`src/rtl/imem_loader.sv`:
```
// imem_loader: assembles a length-prefixed byte stream into 16-bit words for instruction memory.
// Latency: one write strobe the cycle after each lo data byte; cpu_run follows the last write.
// Backpressure: i_in_ready low in DONE/ERROR and during each write cycle (one bubble per word).
//
// Stream: header N (hi, lo), N data words (hi, lo), and a checksum word when
// LOADER_CHECKSUM_EN is defined (16-bit running sum over the data words only).
//
// Ports:
//   i_clk          system clock, rising edge
//   i_reset        asynchronous active-low reset
//   i_reload       synchronous restart; wins over a coincident byte transfer
//   i_in_data      host byte
//   i_in_valid     host byte valid
//   o_in_ready     loader accepts a byte this cycle
//   o_imem_we      one-cycle instruction memory write strobe
//   o_imem_addr    write address (holds after the strobe)
//   o_imem_wdata   write data (holds after the strobe)
//   o_cpu_run      image complete, CPU may run
//   o_load_err     sticky error flag (oversized header or checksum mismatch)
module imem_loader #(
  parameter int ADDR_W = 8
) (
  input  logic              i_clk,
  input  logic              i_reset,
  input  logic              i_reload,
  input  logic [7:0]        i_in_data,
  input  logic              i_in_valid,
  output logic              o_in_ready,
  output logic              o_imem_we,
  output logic [ADDR_W-1:0] o_imem_addr,
  output logic [15:0]       o_imem_wdata,
  output logic              o_cpu_run,
  output logic              o_load_err
);

  typedef enum logic [2:0] {
    S_HDR_HI,
    S_HDR_LO,
    S_DATA_HI,
    S_DATA_LO,
`ifdef LOADER_CHECKSUM_EN
    S_CHK_HI,
    S_CHK_LO,
`endif
    S_DONE,
    S_ERROR
  } state_t;

`ifdef LOADER_CHECKSUM_EN
  localparam state_t LP_AFTER_DATA = S_CHK_HI;
`else
  localparam state_t LP_AFTER_DATA = S_DONE;
`endif

  // Largest legal word count: the full memory depth.
  localparam logic [16:0] LP_MAX_N = 17'd1 << ADDR_W;

  state_t            r_state;
  state_t            w_state_nxt;
  logic              r_live;     // low only until the first edge after reset
  logic              r_we;
  logic [7:0]        r_hi;
  logic [ADDR_W:0]   r_n;
  logic [ADDR_W:0]   r_cnt;
  logic [ADDR_W-1:0] r_addr;     // next address to write
  logic [ADDR_W-1:0] r_wr_addr;
  logic [15:0]       r_wr_data;
`ifdef LOADER_CHECKSUM_EN
  logic [15:0]       r_sum;
`endif

  logic              w_accept;
  logic              w_loading;
  logic [15:0]       w_word;
  logic [16:0]       w_word17;
  logic [ADDR_W:0]   w_cnt_inc;
  logic              w_last;
  logic              w_wr;
  logic              w_take_hi;
  logic              w_take_n;

  assign w_word    = {r_hi, i_in_data};
  assign w_word17  = {1'b0, w_word};
  assign w_cnt_inc = r_cnt + 1'b1;
  assign w_last    = (w_cnt_inc == r_n);
  assign w_loading = (r_state != S_DONE) && (r_state != S_ERROR);
  assign w_accept  = i_in_valid && o_in_ready;

  assign o_in_ready   = r_live && w_loading && !r_we;
  assign o_imem_we    = r_we;
  assign o_imem_addr  = r_wr_addr;
  assign o_imem_wdata = r_wr_data;
  // Held off while the final write strobe is still in flight.
  assign o_cpu_run    = (r_state == S_DONE) && !r_we;
  assign o_load_err   = (r_state == S_ERROR);

  always_ff @(posedge i_clk or negedge i_reset) begin
    if (!i_reset) begin
      r_state <= S_HDR_HI;
    end else begin
      r_state <= w_state_nxt;
    end
  end

  always_comb begin
    w_state_nxt = r_state;
    w_wr        = 1'b0;
    w_take_hi   = 1'b0;
    w_take_n    = 1'b0;
    if (w_accept) begin
      case (r_state)
        S_HDR_HI: begin
          w_take_hi   = 1'b1;
          w_state_nxt = S_HDR_LO;
        end
        S_HDR_LO: begin
          w_take_n = 1'b1;
          if (w_word == 16'd0) begin
            w_state_nxt = LP_AFTER_DATA;
          end else if (w_word17 > LP_MAX_N) begin
            w_state_nxt = S_ERROR;
          end else begin
            w_state_nxt = S_DATA_HI;
          end
        end
        S_DATA_HI: begin
          w_take_hi   = 1'b1;
          w_state_nxt = S_DATA_LO;
        end
        S_DATA_LO: begin
          w_wr        = 1'b1;
          w_state_nxt = w_last ? LP_AFTER_DATA : S_DATA_HI;
        end
`ifdef LOADER_CHECKSUM_EN
        S_CHK_HI: begin
          w_take_hi   = 1'b1;
          w_state_nxt = S_CHK_LO;
        end
        S_CHK_LO: begin
          w_state_nxt = (w_word == r_sum) ? S_DONE : S_ERROR;
        end
`endif
        default: begin
          w_state_nxt = r_state;
        end
      endcase
    end
    // Reload drops any byte transferring this cycle.
    if (i_reload) begin
      w_state_nxt = S_HDR_HI;
      w_wr        = 1'b0;
      w_take_hi   = 1'b0;
      w_take_n    = 1'b0;
    end
  end

  always_ff @(posedge i_clk or negedge i_reset) begin
    if (!i_reset) begin
      r_live    <= 1'b0;
      r_we      <= 1'b0;
      r_hi      <= 8'd0;
      r_n       <= '0;
      r_cnt     <= '0;
      r_addr    <= '0;
      r_wr_addr <= '0;
      r_wr_data <= 16'd0;
`ifdef LOADER_CHECKSUM_EN
      r_sum     <= 16'd0;
`endif
    end else begin
      r_live <= 1'b1;
      r_we   <= w_wr;
      if (i_reload) begin
        r_cnt  <= '0;
        r_addr <= '0;
`ifdef LOADER_CHECKSUM_EN
        r_sum  <= 16'd0;
`endif
      end else begin
        if (w_take_hi) begin
          r_hi <= i_in_data;
        end
        if (w_take_n) begin
          r_n <= w_word17[ADDR_W:0];
        end
        if (w_wr) begin
          r_wr_addr <= r_addr;
          r_wr_data <= w_word;
          // Wraps to 0 after a full-depth image; nothing is written there.
          r_addr    <= r_addr + 1'b1;
          r_cnt     <= w_cnt_inc;
`ifdef LOADER_CHECKSUM_EN
          r_sum     <= r_sum + w_word;
`endif
        end
      end
    end
  end

endmodule

```
`config.mk`:
```
export PLATFORM = ihp-sg13g2
export DESIGN_NAME = imem_loader
export DESIGN_NICKNAME = d
export VERILOG_FILES = /design/src/rtl/imem_loader.sv
export SDC_FILE = /design/constraint.sdc
export NUM_CORES = 1
export LEC_CHECK = 0
export BUFFER_PORTS_ARGS = -buffer_cell sg13g2_buf_2
export CORE_ASPECT_RATIO = 0.7
export CORE_MARGIN = 22
export CORE_UTILIZATION = 51
export CTS_CLUSTER_DIAMETER = 30
export CTS_CLUSTER_SIZE = 7
export DETAILED_ROUTE_END_ITERATION = 7
export PLACE_DENSITY_LB_ADDON = 0.08
export RECOVER_POWER = 100
export SLEW_MARGIN = 20
export SYNTH_ARGS = -nofsm -noshare
export SYNTH_HDL_FRONTEND = slang
export SYNTH_SLANG_ARGS = --single-unit
```
`constraint.sdc`:
```
create_clock -name i_clk -period 1.16 [get_ports i_clk]
set_input_delay 0.232 -clock i_clk [delete_from_list [all_inputs] [get_ports i_clk]]
set_output_delay 0.232 -clock i_clk [all_outputs]
set_load 0.005 [all_outputs]
```
==> flow_summary_export.csv, run 1 <==
group,metric,value,unit
die,die_area,0.0213,sq mm
global_route,grt_pass1_vias,2307,
global_route,track_usage,6.25,%
place,gp_congestion,0.512,
setup_path,cp-endpoint,"r_state[1]$_DFFE_PN0P_",
setup_path,r2r_end,"r_state[1]$_DFFE_PN0P_",
logic_synthesis,ys_seq_area_share,59.0,%
setup_path,crit_required,1380,ps
sta,final_hold_viol_count,0,
cells_and_area,final_cell_area,0.00652,sq mm
detailed_routing,first_pass_iters,4,
logic_synthesis,synth.cell_area,0.00523,sq mm
global_route,grt_pass1_wl,14200,um
place,dp.final_hpwl,6890,um
detailed_routing,routed_wl,8980,um
run_status,violations,"max-fanout violations, negative setup slack",
cts,holdBufCountCts,0,
sta,finalSetupTns,-64.6,ps
global_route,antenna_found_initial,0,
sta,worst_slack,-34.4,ps
detailed_routing,wl_per_cell,24.9,um
detailed_routing,drtIter0Drc,59,
run_status,status,"finished with violations",
global_route,top_usage_layer,"Metal2",
worst_hold_path,whs_path_depth,4,
sta,tightestPinTransition,223,ps
cells_and_area,final_nets,374,
cts,clockBufferDepth,2,
sta,relSlewSlack,91.1,%
pwr,finalPower,5.21,mW
detailed_routing,wl_metal4,65,um
cts,clkLatencyLatePin,330,ps
worst_hold_path,min_from,"i_reload",
die,start_util,52.0,%
cells_and_area,diodes,0,
sta,drv_fanout,1,
cts,clock-sinks,63,
sta,min_period,1190,ps
setup_path,cp_max_fo,7,
flow_run,maxCapViolations,0,
detailed_routing,wl_metal3,4600,um
detailed_routing,route.detailed.drc,0,
global_route,grt_util_metal2,13.6,%
sta,setup_viol,3,
global_route,use_metal4,0,%
die,fp-row-count,22,
setup_path,critical_path_class,"flip-flop to flip-flop",
setup_path,reg2reg_depth,7,
detailed_routing,metal2_length,4320,um
die,die_y,129,um
setup_path,startpoint,"r_cnt[2]$_DFFE_PN0P_",
sta,rsz0062_at_grt,"true",
cts,path_clk_slew,30,ps
logic_synthesis,synth_seq_cells,63,
cts,cts-root-buf,"buf_4",
pwr,peakVddDrop,10.3,mV
cells_and_area,final_common_cell,"buf_1",
detailed_routing,avgViaCountPerCell,5.74,
cts,cts_tree,"done",
pwr,powerDensity,798,mW/mm^2
die,coreArea,0.0101,sq mm
cells_and_area,final_util,64.9,%
sta,final_max_slew_viol_count,0,
cells_and_area,layout_common_cells,"buf_1 (83), dfrbpq_1 (61), mux2_1 (42)",
global_route,grt_max_degree,17,
sta,fmax,0.837,GHz
worst_hold_path,hold_class,"input pin to flip-flop",
cells_and_area,drive_gt1_share,15.8,%
logic_synthesis,syn_avg_cell_area,21.7,sq um
global_route,overflow,0,
detailed_routing,vias,2071,
setup_path,cp-start-kind,"flip-flop",
place,numPortBuffers,39,
die,dieWidth,165,um
setup_path,r2r-start,"r_cnt[2]$_DFFE_PN0P_",
detailed_routing,antenna_left,0,
logic_synthesis,ys_warn_count,1,
place,place_area,0.00610,sq mm
setup_path,end_kind,"flip-flop",
cts,cts.htree.levels,4,
sta,skew,3.87,ps
logic_synthesis,synth_cell_types,30,
place,dpl_worst_slack,-66.9,ps
die,num_io_pins,40,
setup_path,rrSetupSlack,-30,ps
logic_synthesis,synth_nets,253,
pwr,p_leak,259,nW
global_route,grt_use_metal3,11.6,%
sta,post-route-period-util,103,%
logic_synthesis,synth_cells,241,
die,tap_cells,0,
cts,cts_buffers,17,
cells_and_area,synthToLayoutAreaGrowth,24.7,%
setup_path,arrival,1410,ps
==> flip-flops by register name, summed over array words and instances (netlist names) <==
signal	flops
r_cnt	9
o_imem_we	1
r_hi	8
r_state	3
r_n	9
r_addr	8
r_live	1
o_imem_addr	8
o_imem_wdata	16
==> stage by stage <==
stage / hold WS [ps] / cells
after global placement: 307 / 336
after CTS: 180 / 355
after floorplan: 302 / 241
after detailed placement: 308 / 336
final: 175 / 361
after global routing: 184 / 361
==> cell type report <==
| cell class | count | area, sq um |
|---|---|---|
| Clock buffer | 17 | 392 |
| Clock inverter | 1 | 5.44 |
| Fill cell | 509 | 3530 |
| Inverter | 7 | 39.9 |
| Multi-Input combinational cell | 161 | 2050 |
| Sequential cell | 63 | 3090 |
| Tie cell | 1 | 7.26 |
| Timing Repair Buffer | 111 | 942 |
==> where the power goes <==
part           switching (mW)  internal (mW)
registers              0.0938           3.16
clock network           0.573           1.04
logic                   0.150          0.193
total                   0.817           4.39
==> per-layer routing <==
metal,part of all wire (%),up-vias
Metal1,-,1142
Metal2,48,917
Metal3,51,12
Metal4,0.72,0
Metal5,0,-
==> how the worst min path moves through the flow <==
stage,endpoint,slack [ps]
global placement,o_imem_wdata[7]$_DFFE_PN0P_,310
floorplan,r_cnt[1]$_DFFE_PN0P_,300
finish,r_state[2]$_DFFE_PN0P_,170
global route,r_state[1]$_DFFE_PN0P_,180
CTS,r_state[2]$_DFFE_PN0P_,180
detailed placement,o_imem_wdata[14]$_DFFE_PN0P_,310
==> Yosys cell counts (all sizes together) <==
cell type,count,area (sq um)
dfrbpq,63,3090
mux2,42,762
nor2,26,192
xnor2,12,174
xor2,12,174
buf,9,68.9
nand2,9,65.3
o21ai,8,72.6
inv,7,38.1
nand4,7,76.2
nor3,6,61.7
or4,6,87.1
nand2b,5,56.2
nand3,5,45.4
nor4,5,65.3
and2,4,36.3
a21oi,3,27.2
and4,3,45.4
nor2b,3,27.2
nand3b,2,25.4
a221oi,1,14.5
a22oi,1,10.8
and3,1,12.7
tiehi,1,7.26
==> worst max-delay path, cell delays in order (launching register included) <==
cell	delay, ps
dfrbpq_2	190
nand3_1	130
buf_2	150
or4_1	190
nand4_1	60
mux2_1	140
nand4_1	120
and3_1	100
==> cell families after synthesis <==
group / Yosys count / synth area share [%]
AND/OR/NAND/NOR: 82 / 15.2
XOR/XNOR: 24 / 6.66
multiplexers: 42 / 14.6
buffers and inverters: 16 / 2.05
AO/OA/AOI/OAI: 13 / 2.39
flip-flops: 63 / 59.0
other: 1 / 0.139
==> repair_timing <==
| item | in CTS | in global routing |
|---|---|---|
| endpoints found under the setup margin | 6 | 42 |
| setup buffers | 1 | 6 |
| pin swaps | 7 | 13 |
| resized for setup | 4 | 10 |
(Power assumes the default switching activity.)
==> inputs of run 2 (changes only) <==
--- a/config.mk
+++ b/config.mk
@@ -5,6 +5,7 @@
 export SDC_FILE = /design/constraint.sdc
 export NUM_CORES = 1
 export LEC_CHECK = 0
+export ABC_AREA = 1
 export BUFFER_PORTS_ARGS = -buffer_cell sg13g2_buf_2
 export CORE_ASPECT_RATIO = 0.7
 export CORE_MARGIN = 22
==> run 2 against run 1 <==
Compared with the run above: the run still ends with max-fanout violations, negative setup slack unresolved; wire length up 13%; area after synthesis up 0.31%; sequential power about the same; die area rose by 0.21%; critical path depth grew 8; critical path type unchanged.
==> flow_summary_export.csv, run 2 <==
group,metric,value,unit
run_status,status,"finished with violations",
run_status,violations,"max-fanout violations, negative setup slack",
cells_and_area,final_common_cell,"buf_1",
detailed_routing,routed_wl,10100,um
cts,clockBufferDepth,2,
cells_and_area,synthToLayoutAreaGrowth,34.0,%
logic_synthesis,ys_top_cells_by_area,"dfrbpq_1 (59%), nand2_1 (8.2%), o21ai_1 (5.7%)",
sta,hold_ws,129,ps
logic_synthesis,synth.cell_area,0.00525,sq mm
setup_path,cp-start-kind,"flip-flop",
place,place_area,0.00616,sq mm
die,die_area,0.0213,sq mm
pwr,peakVddDrop,16.6,mV
flow_run,maxCapViolations,0,
global_route,grt_max_degree,17,
sta,min_period,1340,ps
cts,clock-sinks,63,
sta,tightestPinTransition,260,ps
cts,cts_buffers,17,
sta,skew,10.4,ps
logic_synthesis,synth_nets,330,
logic_synthesis,synth_cell_types,26,
sta,relSlewSlack,89.6,%
setup_path,crit_required,1390,ps
global_route,grt_pass1_vias,2692,
detailed_routing,vias,2540,
logic_synthesis,synthTopCellsByCount,"dfrbpq_1 (63), nand2_1 (59), inv_1 (36)",
logic_synthesis,ys_warn_count,1,
cells_and_area,largest_register_ffs,16,
sta,setup_viol,12,
die,start_util,52.2,%
sta,post-route-period-util,116,%
logic_synthesis,ys.flop_type,"dfrbpq_1",
cts,cts.htree.levels,4,
die,tap_cells,0,
cells_and_area,layout_common_cells,"buf_1 (96), dfrbpq_1 (58), nand2_1 (55)",
detailed_routing,antenna_left,0,
detailed_routing,route.detailed.drc,0,
die,fp-row-count,22,
place,dp.final_hpwl,7430,um
setup_path,arrival,1570,ps
global_route,grt_pass1_wl,16400,um
pwr,p_leak,234,nW
logic_synthesis,synth_most_common_cell,"dfrbpq_1",
die,num_io_pins,40,
place,dpl_worst_slack,-224,ps
logic_synthesis,syn_avg_cell_area,16.5,sq um
die,coreArea,0.0101,sq mm
cells_and_area,drive_gt1_share,23.0,%
logic_synthesis,yosysTopAreaCellShare,58.8,%
logic_synthesis,synth_seq_cells,63,
sta,rsz0062_at_grt,"true",
sta,worst_slack,-180,ps
logic_synthesis,synth_cells,318,
sta,drv_fanout,1,
logic_synthesis,ys_seq_area_share,58.8,%
detailed_routing,avgViaCountPerCell,5.45,
global_route,track_usage,6.95,%
sta,fmax,0.746,GHz
sta,finalSetupTns,-811,ps
detailed_routing,wl_metal4,210,um
sta,final_hold_viol_count,0,
die,die_y,129,um
die,dieWidth,165,um
cts,cts_tree,"done",
cells_and_area,final_cell_area,0.00703,sq mm
detailed_routing,drtIter0Drc,114,
place,numPortBuffers,39,
cts,clkLatencyLatePin,340,ps
setup_path,end_kind,"flip-flop",
pwr,powerDensity,771,mW/mm^2
setup_path,cp_max_fo,4,
cts,holdBufCountCts,0,
global_route,antenna_found_initial,0,
worst_hold_path,hold_class,"input pin to flip-flop",
detailed_routing,highest_layer,"Metal4",
cells_and_area,diodes,0,
detailed_routing,metal2_length,5280,um
cts,path_clk_slew,30,ps
detailed_routing,first_pass_iters,4,
cells_and_area,final_nets,465,
global_route,overflow,0,
place,gp_congestion,0.504,
detailed_routing,wl_per_cell,21.7,um
setup_path,critical_path_class,"flip-flop to flip-flop",
logic_synthesis,synth_top_cell_by_area,"dfrbpq_1",
cts,cts-root-buf,"buf_4",
detailed_routing,wl_metal3,4630,um
sta,final_max_slew_viol_count,0,
[run 2: changes by cell type after synthesis, sizes merged, moves of 7 or more]
cell	before	now
nand2	9	69
mux2	42	5
inv	7	37
o21ai	8	33
a21oi	3	19
nor2	26	37
xor2	12	3
xnor2	12	4
nor3	6	13
[run 2: cell families after synthesis]
| group | synth area share, % |
|---|---|
| AND/OR/NAND/NOR | 22.8 |
| flip-flops | 58.8 |
| AO/OA/AOI/OAI | 9.19 |
| buffers and inverters | 5.43 |
| XOR/XNOR | 1.94 |
| multiplexers | 1.73 |
| other | 0.138 |
[run 2: worst paths after layout]
check,endpoint,start,slack [ps],depth (start not counted)
setup / recovery,r_state[1]$_DFFE_PN0P_,r_cnt[1]$_DFFE_PN0P_,-180,15
hold / removal,o_imem_wdata[2]$_DFFE_PN0P_,i_in_data[2],130,3
setup reg to reg,r_state[1]$_DFFE_PN0P_,r_cnt[1]$_DFFE_PN0P_,-180,15
hold reg to reg,o_imem_addr[0]$_DFFE_PN0P_,o_imem_addr[0]$_DFFE_PN0P_,290,2
max in group asynchronous,r_state[2]$_DFFE_PN0P_,i_reset,370,3
min in group asynchronous,r_hi[6]$_DFFE_PN0P_,i_reset,220,1
[run 2: stage by stage]
step	std cells	total power [mW]	utilization (%)
finish	466	5.42	69.9
global route	466	5.61	69.9
CTS	464	5.43	68.1
detailed placement	421	3.59	61.2
global placement	421	3.58	61.2
floorplan	318	3.42	-
[run 2: cell type report]
type | count | area [sq um]
Timing Repair Buffer | 125 | 1250
Clock buffer | 31 | 494
Clock inverter | 1 | 5.44
Inverter | 37 | 223
Tie cell | 1 | 7.26
Sequential cell | 63 | 3100
Fill cell | 494 | 3030
Multi-Input combinational cell | 208 | 1960
[run 2: per-layer routing]
metal	global-route usage, %	vias up
Metal1	-	1359
Metal2	16.8	1142
Metal3	11.6	39
Metal4	0.0885	0
Metal5	0	-
[run 2: what timing repair did]
action	in CTS	in global routing
setup buffers	11	9
resized for setup	26	46
pin swaps	10	17
endpoints found under the setup margin	24	62
[run 2: power breakdown]
part	total, mW	switching, mW	internal [mW]
registers	3.24	0.0806	3.16
logic	0.361	0.201	0.161
clock network	1.82	0.642	1.18
total	5.42	0.923	4.50
[run 2: critical path, stage by stage (launching register included)]
cell,delay [ps]
dfrbpq_1,190
nand3_1,150
nor2_2,110
nand3_1,100
buf_4,100
buf_1,70
nand3b_1,50
nand2_1,50
nor2_1,70
nand2_1,70
nor2_2,60
nand2_2,70
nand2_2,40
nand2_2,40
nand2_2,30
nand2_2,30
